`config.mk`:
```
export PLATFORM = ihp-sg13g2
export DESIGN_NAME = subtractor_operand_loader
export DESIGN_NICKNAME = d
export VERILOG_FILES = /design/src/rtl/subtractor_operand_loader.sv
export SDC_FILE = /design/constraint.sdc
export NUM_CORES = 1
export LEC_CHECK = 0
export BUFFER_PORTS_ARGS = -buffer_cell sg13g2_buf_2
export CORE_UTILIZATION = 60
export CTS_CLUSTER_SIZE = 5
export DETAILED_ROUTE_END_ITERATION = 16
export HOLD_SLACK_MARGIN = 0.06
export PLACE_DENSITY = 0.92
export SYNTH_ARGS = -nofsm -noshare
export SYNTH_HDL_FRONTEND = slang
export SYNTH_SLANG_ARGS = --single-unit
```
`constraint.sdc`:
```
create_clock -name clk -period 1.7 [get_ports clk]
set_input_delay 0.34 -clock clk [delete_from_list [all_inputs] [get_ports clk]]
set_output_delay 0.34 -clock clk [all_outputs]
set_load 0.02 [all_outputs]
```
`src/rtl/subtractor_operand_loader.sv`:
```
// Operand loader for the 4-bit ones'-complement subtractor: synchronizes the
// board switches and buttons, debounces LOAD/CLEAR, and captures A then B on
// successive LOAD presses, flagging valid once a complete pair is held.

// Per-button conditioning: 2-flop synchronizer, debouncer, rising-edge pulse.
module subtractor_operand_loader_debounce #(
  parameter int unsigned DEBOUNCE_CYCLES = 16
) (
  input  logic clk,
  input  logic rst_n,
  input  logic btn_i,
  output logic press_o
);

  localparam int unsigned CNT_W = $clog2(DEBOUNCE_CYCLES) + 1;
  localparam logic [CNT_W-1:0] CNT_MAX = CNT_W'(DEBOUNCE_CYCLES - 1);

  logic             meta_q;
  logic             sync_q;
  logic             lvl_q, lvl_d;
  logic             lvl_prev_q;
  logic [CNT_W-1:0] cnt_q, cnt_d;
  logic             press_q, press_d;

  // Debounce counter: runs only while the synchronized input disagrees with
  // the accepted level; the level flips once the disagreement has lasted
  // DEBOUNCE_CYCLES consecutive cycles.
  always_comb begin
    lvl_d   = lvl_q;
    cnt_d   = '0;
    press_d = lvl_q & ~lvl_prev_q;
    if (sync_q != lvl_q) begin
      if (cnt_q == CNT_MAX) begin
        lvl_d = ~lvl_q;
        cnt_d = '0;
      end else begin
        cnt_d = cnt_q + CNT_W'(1);
      end
    end
  end

  // Synchronizer, accepted level, counter and registered press pulse.
  always_ff @(posedge clk or negedge rst_n) begin
    if (!rst_n) begin
      meta_q     <= 1'b0;
      sync_q     <= 1'b0;
      lvl_q      <= 1'b0;
      lvl_prev_q <= 1'b0;
      cnt_q      <= '0;
      press_q    <= 1'b0;
    end else begin
      meta_q     <= btn_i;
      sync_q     <= meta_q;
      lvl_q      <= lvl_d;
      lvl_prev_q <= lvl_q;
      cnt_q      <= cnt_d;
      press_q    <= press_d;
    end
  end

  assign press_o = press_q;

endmodule

// Top level: operand capture FSM driving the subtractor A/B inputs.
module subtractor_operand_loader #(
  parameter int unsigned WIDTH           = 4,
  parameter int unsigned DEBOUNCE_CYCLES = 16
) (
  input  logic             clk,
  input  logic             rst_n,
  input  logic [WIDTH-1:0] sw,
  input  logic             btn_load,
  input  logic             btn_clear,
  output logic [WIDTH-1:0] A,
  output logic [WIDTH-1:0] B,
  output logic             valid,
  output logic [1:0]       state
);

  typedef enum logic [1:0] {
    S_A    = 2'b00,
    S_B    = 2'b01,
    S_HOLD = 2'b10
  } state_e;

  logic [WIDTH-1:0] sw_meta_q;
  logic [WIDTH-1:0] sw_sync_q;
  logic             load_p;
  logic             clear_p;

  state_e           state_q, state_d;
  logic [WIDTH-1:0] a_q, a_d;
  logic [WIDTH-1:0] b_q, b_d;
  logic             valid_q, valid_d;

  // Two-flop synchronizer for the slide switches.
  always_ff @(posedge clk or negedge rst_n) begin
    if (!rst_n) begin
      sw_meta_q <= '0;
      sw_sync_q <= '0;
    end else begin
      sw_meta_q <= sw;
      sw_sync_q <= sw_meta_q;
    end
  end

  subtractor_operand_loader_debounce #(
    .DEBOUNCE_CYCLES(DEBOUNCE_CYCLES)
  ) u_load_db (
    .clk    (clk),
    .rst_n  (rst_n),
    .btn_i  (btn_load),
    .press_o(load_p)
  );

  subtractor_operand_loader_debounce #(
    .DEBOUNCE_CYCLES(DEBOUNCE_CYCLES)
  ) u_clear_db (
    .clk    (clk),
    .rst_n  (rst_n),
    .btn_i  (btn_clear),
    .press_o(clear_p)
  );

  // Next-state and operand capture; clear overrides a coincident load, and
  // the unused encoding recovers exactly like a clear.
  always_comb begin
    state_d = state_q;
    a_d     = a_q;
    b_d     = b_q;
    valid_d = valid_q;
    if (clear_p) begin
      state_d = S_A;
      a_d     = '0;
      b_d     = '0;
      valid_d = 1'b0;
    end else begin
      case (state_q)
        S_A: begin
          if (load_p) begin
            a_d     = sw_sync_q;
            state_d = S_B;
          end
        end
        S_B: begin
          if (load_p) begin
            b_d     = sw_sync_q;
            valid_d = 1'b1;
            state_d = S_HOLD;
          end
        end
        S_HOLD: begin
          // New pair starts; B keeps its old value until overwritten.
          if (load_p) begin
            a_d     = sw_sync_q;
            valid_d = 1'b0;
            state_d = S_B;
          end
        end
        default: begin
          state_d = S_A;
          a_d     = '0;
          b_d     = '0;
          valid_d = 1'b0;
        end
      endcase
    end
  end

  // FSM state and operand registers.
  always_ff @(posedge clk or negedge rst_n) begin
    if (!rst_n) begin
      state_q <= S_A;
      a_q     <= '0;
      b_q     <= '0;
      valid_q <= 1'b0;
    end else begin
      state_q <= state_d;
      a_q     <= a_d;
      b_q     <= b_d;
      valid_q <= valid_d;
    end
  end

  assign A     = a_q;
  assign B     = b_q;
  assign valid = valid_q;
  assign state = state_q;

endmodule

```
==> results.sh, run 1 <==
export IMPL_critical_path_depth=1
export IMPL_track_usage=0.0554
export IMPL_first_pass_iters=4
export IMPL_insertion_delay_ns=0.24
export IMPL_place_gp_congestion=0.459
export IMPL_max_freq_mhz=1070
export IMPL_min_from="btn_load"
export IMPL_core_mm2=0.00435
export IMPL_reg2regPathDepth=4
export IMPL_final_core_util=0.685
export IMPL_worst_setup_path_end_kind="primary output"
export IMPL_hold_depth=1
export IMPL_start_util=0.638
export IMPL_cts_tree="built"
export IMPL_ys_ff_latch=39
export IMPL_syn2layout_area_growth_pct=7.39
export IMPL_path_cells="buf_2"
export IMPL_stdcell_area_mm2=0.00298
export IMPL_overflow=0
export IMPL_die_y_um=103
export IMPL_power_w=0.00157
export IMPL_final_hold_violation_count=0
export IMPL_maxSlewHeadroom=0.909
export IMPL_maxCapViolCount=0
export IMPL_hold_end="u_load_db.meta_q"
export IMPL_r2r_end="A[0]"
export IMPL_clk_root_buffer_cell="buf_2"
export IMPL_status="complete, no violations"
export IMPL_period_minus_slack_ns=0.937
export IMPL_ctsHoldBuffers=0
export IMPL_yosysWarnings=1
export IMPL_grt_pass1_wl_um=6290
export IMPL_hold_class="input port to register"
export IMPL_die_w_um=103
export IMPL_yosys_top_cells_area="dfrbpq_1 (69%), nor2_1 (4.2%), a22oi_1 (3.5%)"
export IMPL_synth_cells=117
export IMPL_synth_top_area_cell="dfrbpq_1"
export IMPL_antenna_found_initial=0
export IMPL_worstSetupPathType="register to primary output"
export IMPL_io_pins=19
export IMPL_cts_max_path_buffers=2
export IMPL_place_area_mm2=0.00289
export IMPL_port_buffers=18
export IMPL_max_slew_worst_pin_slew_ns=0.228
export IMPL_cp_data_arrival_time_ns=0.60
export IMPL_layout_nets=159
export IMPL_syn_num_nets=125
export IMPL_cellPowerDensity_mw_per_mm2=528
export IMPL_viasPerCell=6.29
export IMPL_setup_viol=0
export IMPL_most_common_layout_cells="dfrbpq_1 (39), buf_2 (28), nor2_1 (16)"
export IMPL_cts_setup_buffers=0
export IMPL_wl_um=3710
export IMPL_setup_tns_ns=0
export IMPL_place_hpwl_um=2780
export IMPL_synth_avg_cell_area_um2=23.7
export IMPL_clock_sinks=39
export IMPL_numCtsBuffers=9
export IMPL_fin_ws_ns=0.763
export IMPL_r2r_start="u_load_db.press_o"
export IMPL_dieArea_mm2=0.0106
export IMPL_cp_max_fo=5
export IMPL_critPathBufInv=1
export IMPL_max_stage_delay_ns=0.24
export IMPL_max_vdd_ir_drop_uv=3270
export IMPL_first_iter_violations=104
export IMPL_worst_clock_skew_ns=0.00631
export IMPL_drv_fanout=0
export IMPL_synth_distinct_cells=19
export IMPL_slew_violations=0
export IMPL_clkSlewWorstSetupHoldPaths_ns=0.06
export IMPL_rsz0062_at_grt="no"
export IMPL_p_leak_nw=104
export IMPL_drive_gt1_frac=0.220
export IMPL_start_kind="register"
export IMPL_critPathSlowestCell="dfrbpq_1"
export IMPL_n_antenna_cell=0
export IMPL_reg2reg_slack_ns=0.77
export IMPL_grt_pass1_vias=1017
export IMPL_final_antenna_net_count=0
export IMPL_cts_resized_gates=0
export IMPL_fin_crit_sh=0.551
export IMPL_mostFrequentLayoutCell="dfrbpq_1"
export IMPL_tap_cells=0
export IMPL_netlist_area_mm2=0.00277
export IMPL_synth_top_area_frac=0.689
export IMPL_vias=944
export IMPL_cp_required_ns=1.36
export IMPL_post_drt_wl_per_cell_um=24.8
export IMPL_htreeDepth=3
export IMPL_std_cell_rows=17
export IMPL_drc=0
export IMPL_dp_slack_ns=0.686
export IMPL_cp_top_family="flip-flops"
export IMPL_grt_max_degree=9
export IMPL_ys_seq_area_frac=0.689
==> layer usage <==
metal / vias up / track usage / routed length (um)
Metal5: - / 0 / 0
Metal2: 433 / 0.150 / 2040
Metal3: 22 / 0.0808 / 1580
Metal1: 489 / - / -
Metal4: 0 / 0 / 87
==> cells in the mapped netlist <==
cell,number
a21oi_1,7
a22oi_1,9
and2_1,6
buf_1,1
buf_16,2
buf_4,1
dfrbpq_1,39
inv_1,2
mux2_1,2
mux2_2,4
nand2_1,6
nand3_1,3
nand4_1,2
nor2_1,16
nor2_2,1
nor2b_1,7
or2_1,1
xnor2_1,4
xor2_1,4
==> through the flow <==
step                instances  hold slack (ns)
finish                    150            0.180
global route              150            0.143
CTS                       150            0.171
detailed placement        140            0.184
global placement          140            0.184
floorplan                 117            0.184
==> how the worst max path moves through the flow <==
stage	endpoint	startpoint	slack, ns
finish	state[1]	state[1]	0.76
global route	state[1]	state[1]	0.70
CTS	state[1]	state[1]	0.75
detailed placement	sw_sync_q[2]	rst_n	0.69
global placement	sw_sync_q[1]	rst_n	0.73
floorplan	B[1]	state[0]	0.95
==> where the power goes <==
| group | switching (W) | total (W) | internal [W] |
|---|---|---|---|
| Clock | 0.000179 | 0.000284 | 0.000106 |
| Combinational | 0.0000235 | 0.0000397 | 0.0000162 |
| Sequential | 0.0000122 | 0.00125 | 0.00124 |
==> cell families (layout without fill, tap and decap cells) <==
kind of cell | count (synthesis) | in the layout | synth area share
xor gates and xnor gates | 8 | 8 | 0.0419
and+or+nand+nor | 42 | 42 | 0.125
buffers and inverters | 6 | 39 | 0.0445
AOI/OAI and AO/OA | 16 | 16 | 0.0581
muxes | 6 | 6 | 0.0419
DFF | 39 | 39 | 0.689
==> area by class of cell <==
class	count	area (um2)
Clock buffer	9	81.6
Clock inverter	1	5.44
Fill cell	189	1370
Inverter	2	10.9
Multi-Input combinational cell	72	740
Sequential cell	39	1910
Timing Repair Buffer	27	230
==> sequential cells by signal (all words and copies together), names as in the netlist, 2 cells and up <==
register / cells
state: 2
B: 4
sw_meta_q: 4
A: 4
sw_sync_q: 4
u_clear_db.cnt_q: 5
u_load_db.cnt_q: 5
Power figures use the tool's default switching activity.
==> run 2: changes to the inputs <==
--- a/config.mk
+++ b/config.mk
@@ -5,12 +5,13 @@
 export SDC_FILE = /design/constraint.sdc
 export NUM_CORES = 1
 export LEC_CHECK = 0
+export ABC_AREA = 1
 export BUFFER_PORTS_ARGS = -buffer_cell sg13g2_buf_2
-export CORE_UTILIZATION = 60
+export CORE_UTILIZATION = 49
 export CTS_CLUSTER_SIZE = 5
 export DETAILED_ROUTE_END_ITERATION = 16
 export HOLD_SLACK_MARGIN = 0.06
-export PLACE_DENSITY = 0.92
+export PLACE_DENSITY = 0.81
 export SYNTH_ARGS = -nofsm -noshare
 export SYNTH_HDL_FRONTEND = slang
 export SYNTH_SLANG_ARGS = --single-unit
==> constraint.sdc (replaced) <==
create_clock -name clk -period 0.8 [get_ports clk]
set_input_delay 0.16 -clock clk [delete_from_list [all_inputs] [get_ports clk]]
set_output_delay 0.16 -clock clk [all_outputs]
set_load 0.02 [all_outputs]
==> results.sh, run 2 <==
export IMPL_setup_viol=0
export IMPL_p_switching_w=0.000484
export IMPL_std_cell_rows=18
export IMPL_syn2layout_area_growth_pct=20.9
export IMPL_synth_distinct_cells=16
export IMPL_max_vdd_ir_drop_uv=7960
export IMPL_dieArea_mm2=0.0116
export IMPL_overflow=0
export IMPL_hold_class="input port to asynchronous set/reset pin"
export IMPL_drv_fanout=0
export IMPL_power_frac_comb=0.038
export IMPL_synth_most_common_cell="dfrbpq_1"
export IMPL_p_leak_nw=131
export IMPL_cts_max_path_buffers=2
export IMPL_cp_data_arrival_time_ns=0.85
export IMPL_slew_violations=0
export IMPL_top_layer_used="Metal5"
export IMPL_clk_root_buffer_cell="buf_4"
export IMPL_first_pass_iters=4
export IMPL_synth_top_area_frac=0.734
export IMPL_htreeDepth=3
export IMPL_syn_num_nets=135
export IMPL_synth_avg_cell_area_um2=20.5
export IMPL_die_w_um=108
export IMPL_nFillCells=240
export IMPL_die_y_um=108
export IMPL_yosysWarnings=1
export IMPL_final_hold_violation_count=0
export IMPL_ys_seq_area_frac=0.734
export IMPL_path_cells="inv_4 > nand3_1 > nor2_1 > inv_2 > o21ai_1"
export IMPL_ys_ff_latch=39
export IMPL_wl_metal4_um=34
export IMPL_critPathSlowestCell="dfrbpq_2"
export IMPL_cp_max_fo=5
export IMPL_track_usage=0.0450
export IMPL_cp_required_ns=0.88
export IMPL_numCtsBuffers=9
export IMPL_clock_power_share=0.222
export IMPL_synth_cells=127
export IMPL_place_gp_congestion=0.484
export IMPL_io_pins=19
export IMPL_drc=0
export IMPL_most_common_layout_cells="dfrbpq_1 (36), buf_2 (20), nand2_1 (19)"
export IMPL_drt_metal2_wl_um=1780
export IMPL_grt_max_degree=9
export IMPL_post_drt_wl_per_cell_um=19.8
export IMPL_mostFrequentLayoutCell="dfrbpq_1"
export IMPL_maxSlewHeadroom=0.945
export IMPL_max_freq_mhz=1300
export IMPL_final_antenna_net_count=0
export IMPL_cts_tree="built"
export IMPL_wl_um=3410
export IMPL_period_minus_slack_ns=0.770
export IMPL_p_sw_frac=0.132
export IMPL_antenna_found_initial=0
export IMPL_synth_common_cells="dfrbpq_1 (39), nand2_1 (20), inv_1 (16)"
export IMPL_worst_setup_path_end_kind="register"
export IMPL_status="complete, no violations"
export IMPL_reg2reg_slack_ns=0.03
export IMPL_metal3RoutedLength_um=1590
export IMPL_grt_pass1_vias=983
export IMPL_layout_nets=181
export IMPL_worstSetupPathType="register to register"
export IMPL_synth_main_ff_cell="dfrbpq_1"
export IMPL_n_antenna_cell=0
export IMPL_first_iter_violations=34
export IMPL_tap_cells=0
export IMPL_cp_top_family="simple AND/OR/NAND/NOR gates"
export IMPL_cellPowerDensity_mw_per_mm2=1160
export IMPL_grt_pass1_wl_um=5520
export IMPL_hold_worst_slack_ns=0.192
export IMPL_fin_crit_sh=0.962
export IMPL_place_hpwl_um=2550
export IMPL_critPathBufInv=2
export IMPL_core_mm2=0.00493
export IMPL_start_util=0.528
export IMPL_multi_input_area_um2=581
export IMPL_power_frac_seq=0.741
export IMPL_clock_sinks=39
export IMPL_max_stage_delay_ns=0.20
export IMPL_max_slew_worst_pin_slew_ns=0.138
export IMPL_worst_clock_skew_ns=0.00379
export IMPL_maxCapViolCount=0
export IMPL_drive_gt1_frac=0.256
export IMPL_reg_largest_list="u_clear_db.cnt_q (5), u_load_db.cnt_q (5)"
export IMPL_seqCellArea_mm2=0.00192
export IMPL_start_kind="register"
export IMPL_insertion_delay_ns=0.21
export IMPL_yosys_top_cells_area="dfrbpq_1 (73%), nand2_1 (5.6%), nor2_1 (3.9%)"
export IMPL_vias=944
export IMPL_clkSlewWorstSetupHoldPaths_ns=0.04
export IMPL_synth_top_area_cell="dfrbpq_1"
export IMPL_netlist_area_mm2=0.00260
export IMPL_setup_tns_ns=0
export IMPL_internal_power_w=0.00317
export IMPL_port_buffers=18
export IMPL_viasPerCell=5.49
-- run 2: cell types whose count changed after synthesis, sizes merged, moves of 5 or more --
| cell | previous run | this run |
|---|---|---|
| inv | 2 | 20 |
| o21ai | 0 | 9 |
| a22oi | 9 | 0 |
| nor3 | 0 | 6 |
| and2 | 6 | 1 |
| mux2 | 6 | 0 |
| nand2 | 6 | 20 |
-- run 2: cell type report --
type	instances	area share
flip-flops and latches	39	0.609
multi-input cells	68	0.184
clock inverters	1	0.00173
repair buffers	35	0.125
inverters	20	0.0386
clock buffers	9	0.0415
-- run 2: metal layers --
layer   vias to the layer above  GRT usage
Metal1                      519          -
Metal2                      407      0.111
Metal3                       16     0.0733
Metal4                        2          0
Metal5                        -          0
-- run 2: cell families after synthesis --
| kind of cell | share of synthesized area |
|---|---|
| flops | 0.734 |
| simple gates | 0.165 |
| compound gates | 0.0439 |
| xor+xnor | 0.0111 |
| buf+inv | 0.0460 |
-- run 2: stage by stage --
| stage | cell area [um2] | power [W] | util | setup WS [ns] | cells |
|---|---|---|---|---|---|
| 6_report | 3150 | 0.00365 | 0.638 | 0.0302 | 172 |
| 5_1_grt | 3150 | 0.00377 | 0.638 | -0.0168 | 172 |
| 4_1_cts | 3100 | 0.00368 | 0.629 | 0.00145 | 168 |
| 3_5_place_dp | 2870 | 0.00285 | 0.582 | 0.0191 | 152 |
| 3_3_place_gp | 2870 | 0.00284 | 0.582 | 0.0772 | 152 |
| 2_1_floorplan | 2600 | 0.00277 | - | 0.0576 | 127 |
-- run 2: worst reg2reg max path: stages, from the launching register on --
cell and delay, ns:
dfrbpq_2 0.20, inv_4 0.03, nand3_1 0.14, nor2_1 0.10, inv_2 0.07, o21ai_1 0.10
-- run 2: repair_timing --
action	in CTS	in global routing
resized for setup	0	6
endpoints found under the setup margin	0	11
hold endpoints to repair	6	0
setup buffers	0	4
hold buffers	6	0
-- run 2: worst paths after layout --
kind | start | to | cells after the start
setup reg to reg | state[1] | B[3] | 5
min in group clk | u_clear_db.meta_q | u_clear_db.sync_q | 0
hold / removal | rst_n | sw_sync_q[0] | 1
max in group asynchronous | rst_n | u_load_db.press_o | 3
hold reg to reg | u_clear_db.meta_q | u_clear_db.sync_q | 0
setup / recovery | state[1] | B[3] | 5
-- run 2: power groups by stage --
stage               combinational [W]  sequential (W)  clock, W
global placement             0.000113         0.00273         0
detailed placement           0.000118         0.00273         0
floorplan                   0.0000391         0.00273         0
CTS                          0.000136         0.00270  0.000836
finish                       0.000138         0.00271  0.000809
global route                 0.000153         0.00271  0.000907
==> run 3: changes to the inputs <==
--- a/config.mk
+++ b/config.mk
@@ -7,11 +7,11 @@
 export LEC_CHECK = 0
 export ABC_AREA = 1
 export BUFFER_PORTS_ARGS = -buffer_cell sg13g2_buf_2
-export CORE_UTILIZATION = 49
+export CORE_UTILIZATION = 59
 export CTS_CLUSTER_SIZE = 5
 export DETAILED_ROUTE_END_ITERATION = 16
 export HOLD_SLACK_MARGIN = 0.06
-export PLACE_DENSITY = 0.81
+export PLACE_DENSITY = 0.91
 export SYNTH_ARGS = -nofsm -noshare
 export SYNTH_HDL_FRONTEND = slang
 export SYNTH_SLANG_ARGS = --single-unit
==> constraint.sdc (replaced) <==
create_clock -name clk -period 0.9 [get_ports clk]
set_input_delay 0.18 -clock clk [delete_from_list [all_inputs] [get_ports clk]]
set_output_delay 0.18 -clock clk [all_outputs]
set_load 0.02 [all_outputs]
==> results.sh, run 3 (same netlist as run 2, synthesis figures left out) <==
export IMPL_place_gp_congestion=0.506
export IMPL_final_antenna_net_count=0
export IMPL_final_hold_violation_count=0
export IMPL_max_slew_worst_pin_slew_ns=0.224
export IMPL_clk_root_buffer_cell="buf_2"
export IMPL_post_drt_wl_per_cell_um=21.6
export IMPL_die_y_um=101
export IMPL_cp_required_ns=1.00
export IMPL_tap_cells=0
export IMPL_max_freq_mhz=1250
export IMPL_max_stage_delay_ns=0.24
export IMPL_critPathSlowestCell="dfrbpq_1"
export IMPL_setup_viol=0
export IMPL_reg_largest_list="u_clear_db.cnt_q (5), u_load_db.cnt_q (5)"
export IMPL_std_cell_rows=17
export IMPL_mostFrequentLayoutCell="dfrbpq_1"
export IMPL_maxSlewHeadroom=0.911
export IMPL_most_common_layout_cells="dfrbpq_1 (39), buf_2 (28), nand2_1 (20)"
export IMPL_cts_tree="built"
export IMPL_power_w=0.00304
export IMPL_layout_nets=180
export IMPL_cpMostUsedCell="nand2_1"
export IMPL_hold_class="input port to asynchronous set/reset pin"
export IMPL_drt_metal2_wl_um=2090
export IMPL_core_mm2=0.00423
export IMPL_io_pins=19
export IMPL_syn2layout_area_growth_pct=16.2
export IMPL_vias=976
export IMPL_final_core_util=0.716
export IMPL_grt_pass1_vias=961
export IMPL_r2r_end="A[0]"
export IMPL_slew_violations=0
export IMPL_cts_max_path_buffers=2
export IMPL_place_hpwl_um=2740
export IMPL_first_pass_iters=4
export IMPL_wl_um=3700
export IMPL_drive_gt1_frac=0.199
export IMPL_cellPowerDensity_mw_per_mm2=1000
export IMPL_maxCapViolCount=0
export IMPL_cp_data_arrival_time_ns=0.90
export IMPL_start_util=0.616
export IMPL_grt_pass1_wl_um=6160
export IMPL_max_vdd_ir_drop_uv=8470
export IMPL_r2r_start="state[0]"
export IMPL_clkSlewWorstSetupHoldPaths_ns=0.05
export IMPL_clock_sinks=39
export IMPL_grt_max_degree=9
export IMPL_fin_ws_ns=0.0984
export IMPL_place_area_mm2=0.00282
export IMPL_drv_fanout=0
export IMPL_n_antenna_cell=0
export IMPL_port_buffers=18
export IMPL_insertion_delay_ns=0.22
export IMPL_numCtsBuffers=9
export IMPL_fin_crit_sh=0.891
export IMPL_viasPerCell=5.71
export IMPL_reg2regPathDepth=5
export IMPL_die_w_um=101
export IMPL_worstSetupPathType="register to register"
export IMPL_cts_resized_gates=0
export IMPL_path_cells="nand3_1 > o21ai_1 > buf_2 > nand2_1 > nand2_1"
export IMPL_wl_metal4_um=133
export IMPL_metal3RoutedLength_um=1480
export IMPL_p_leak_nw=92.1
export IMPL_overflow=0
export IMPL_period_minus_slack_ns=0.802
export IMPL_dieArea_mm2=0.0103
export IMPL_worst_clock_skew_ns=0.00598
export IMPL_htreeDepth=3
export IMPL_rsz0062_at_grt="no"
export IMPL_cp_top_family="simple AND/OR/NAND/NOR gates"
export IMPL_track_usage=0.0543
export IMPL_setup_tns_ns=0
export IMPL_first_iter_violations=84
export IMPL_multi_input_area_um2=573
export IMPL_cp_max_fo=4
export IMPL_seqCellArea_mm2=0.00191
export IMPL_status="complete, no violations"
export IMPL_worst_setup_path_end_kind="register"
export IMPL_nFillCells=191
export IMPL_reg2reg_slack_ns=0.1
export IMPL_critPathBufInv=1
export IMPL_start_kind="register"
export IMPL_dp_slack_ns=0.0870
export IMPL_stdcell_area_mm2=0.00303
export IMPL_antenna_found_initial=0
export IMPL_drc=0
==> run 3: cell count changes in the layout (fill, tap and decap cells not counted), sizes merged <==
cell	before	now
buf	38	37
==> run 3: power breakdown <==
part / internal (W) / total (W) / switching [W]
clock: 0.000200 / 0.000531 / 0.000330
sequential: 0.00237 / 0.00239 / 0.0000225
combinational: 0.0000523 / 0.000112 / 0.0000595
==> run 3: per-layer routing <==
metal | vias to the layer above | share of wire | global-route usage
Metal2 | 440 | 0.56 | 0.159
Metal4 | 0 | 0.036 | 0
Metal5 | - | 0 | 0
Metal1 | 510 | - | -
Metal3 | 26 | 0.40 | 0.0709
==> run 3: timing repair <==
action | 4_1_cts | 5_1_grt
endpoints found under the hold margin | 6 | 0
hold buffers | 6 | 0
setup buffers | 0 | 3
setup endpoints to repair | 0 | 3
==> run 3: layout make-up <==
type | count | area share
clock inverters | 1 | 0.00180
multi-input cells | 68 | 0.189
repair buffers | 34 | 0.111
inverters | 20 | 0.0396
flip-flops and latches | 39 | 0.631
clock buffers | 9 | 0.0270
==> run 3: worst max-delay path by stage <==
stage	start	to	depth (start not counted)
2_1_floorplan	state[0]	state[1]	3
3_3_place_gp	state[0]	state[1]	4
3_5_place_dp	state[0]	A[2]	5
4_1_cts	state[0]	A[2]	4
5_1_grt	state[0]	A[0]	5
6_report	state[0]	A[0]	5
==> run 3: metrics by stage <==
| step | instances | hold slack, ns |
|---|---|---|
| after floorplan | 127 | 0.184 |
| after global placement | 152 | 0.185 |
| final | 171 | 0.176 |
| after detailed placement | 152 | 0.184 |
| after global routing | 171 | 0.159 |
| after CTS | 168 | 0.175 |
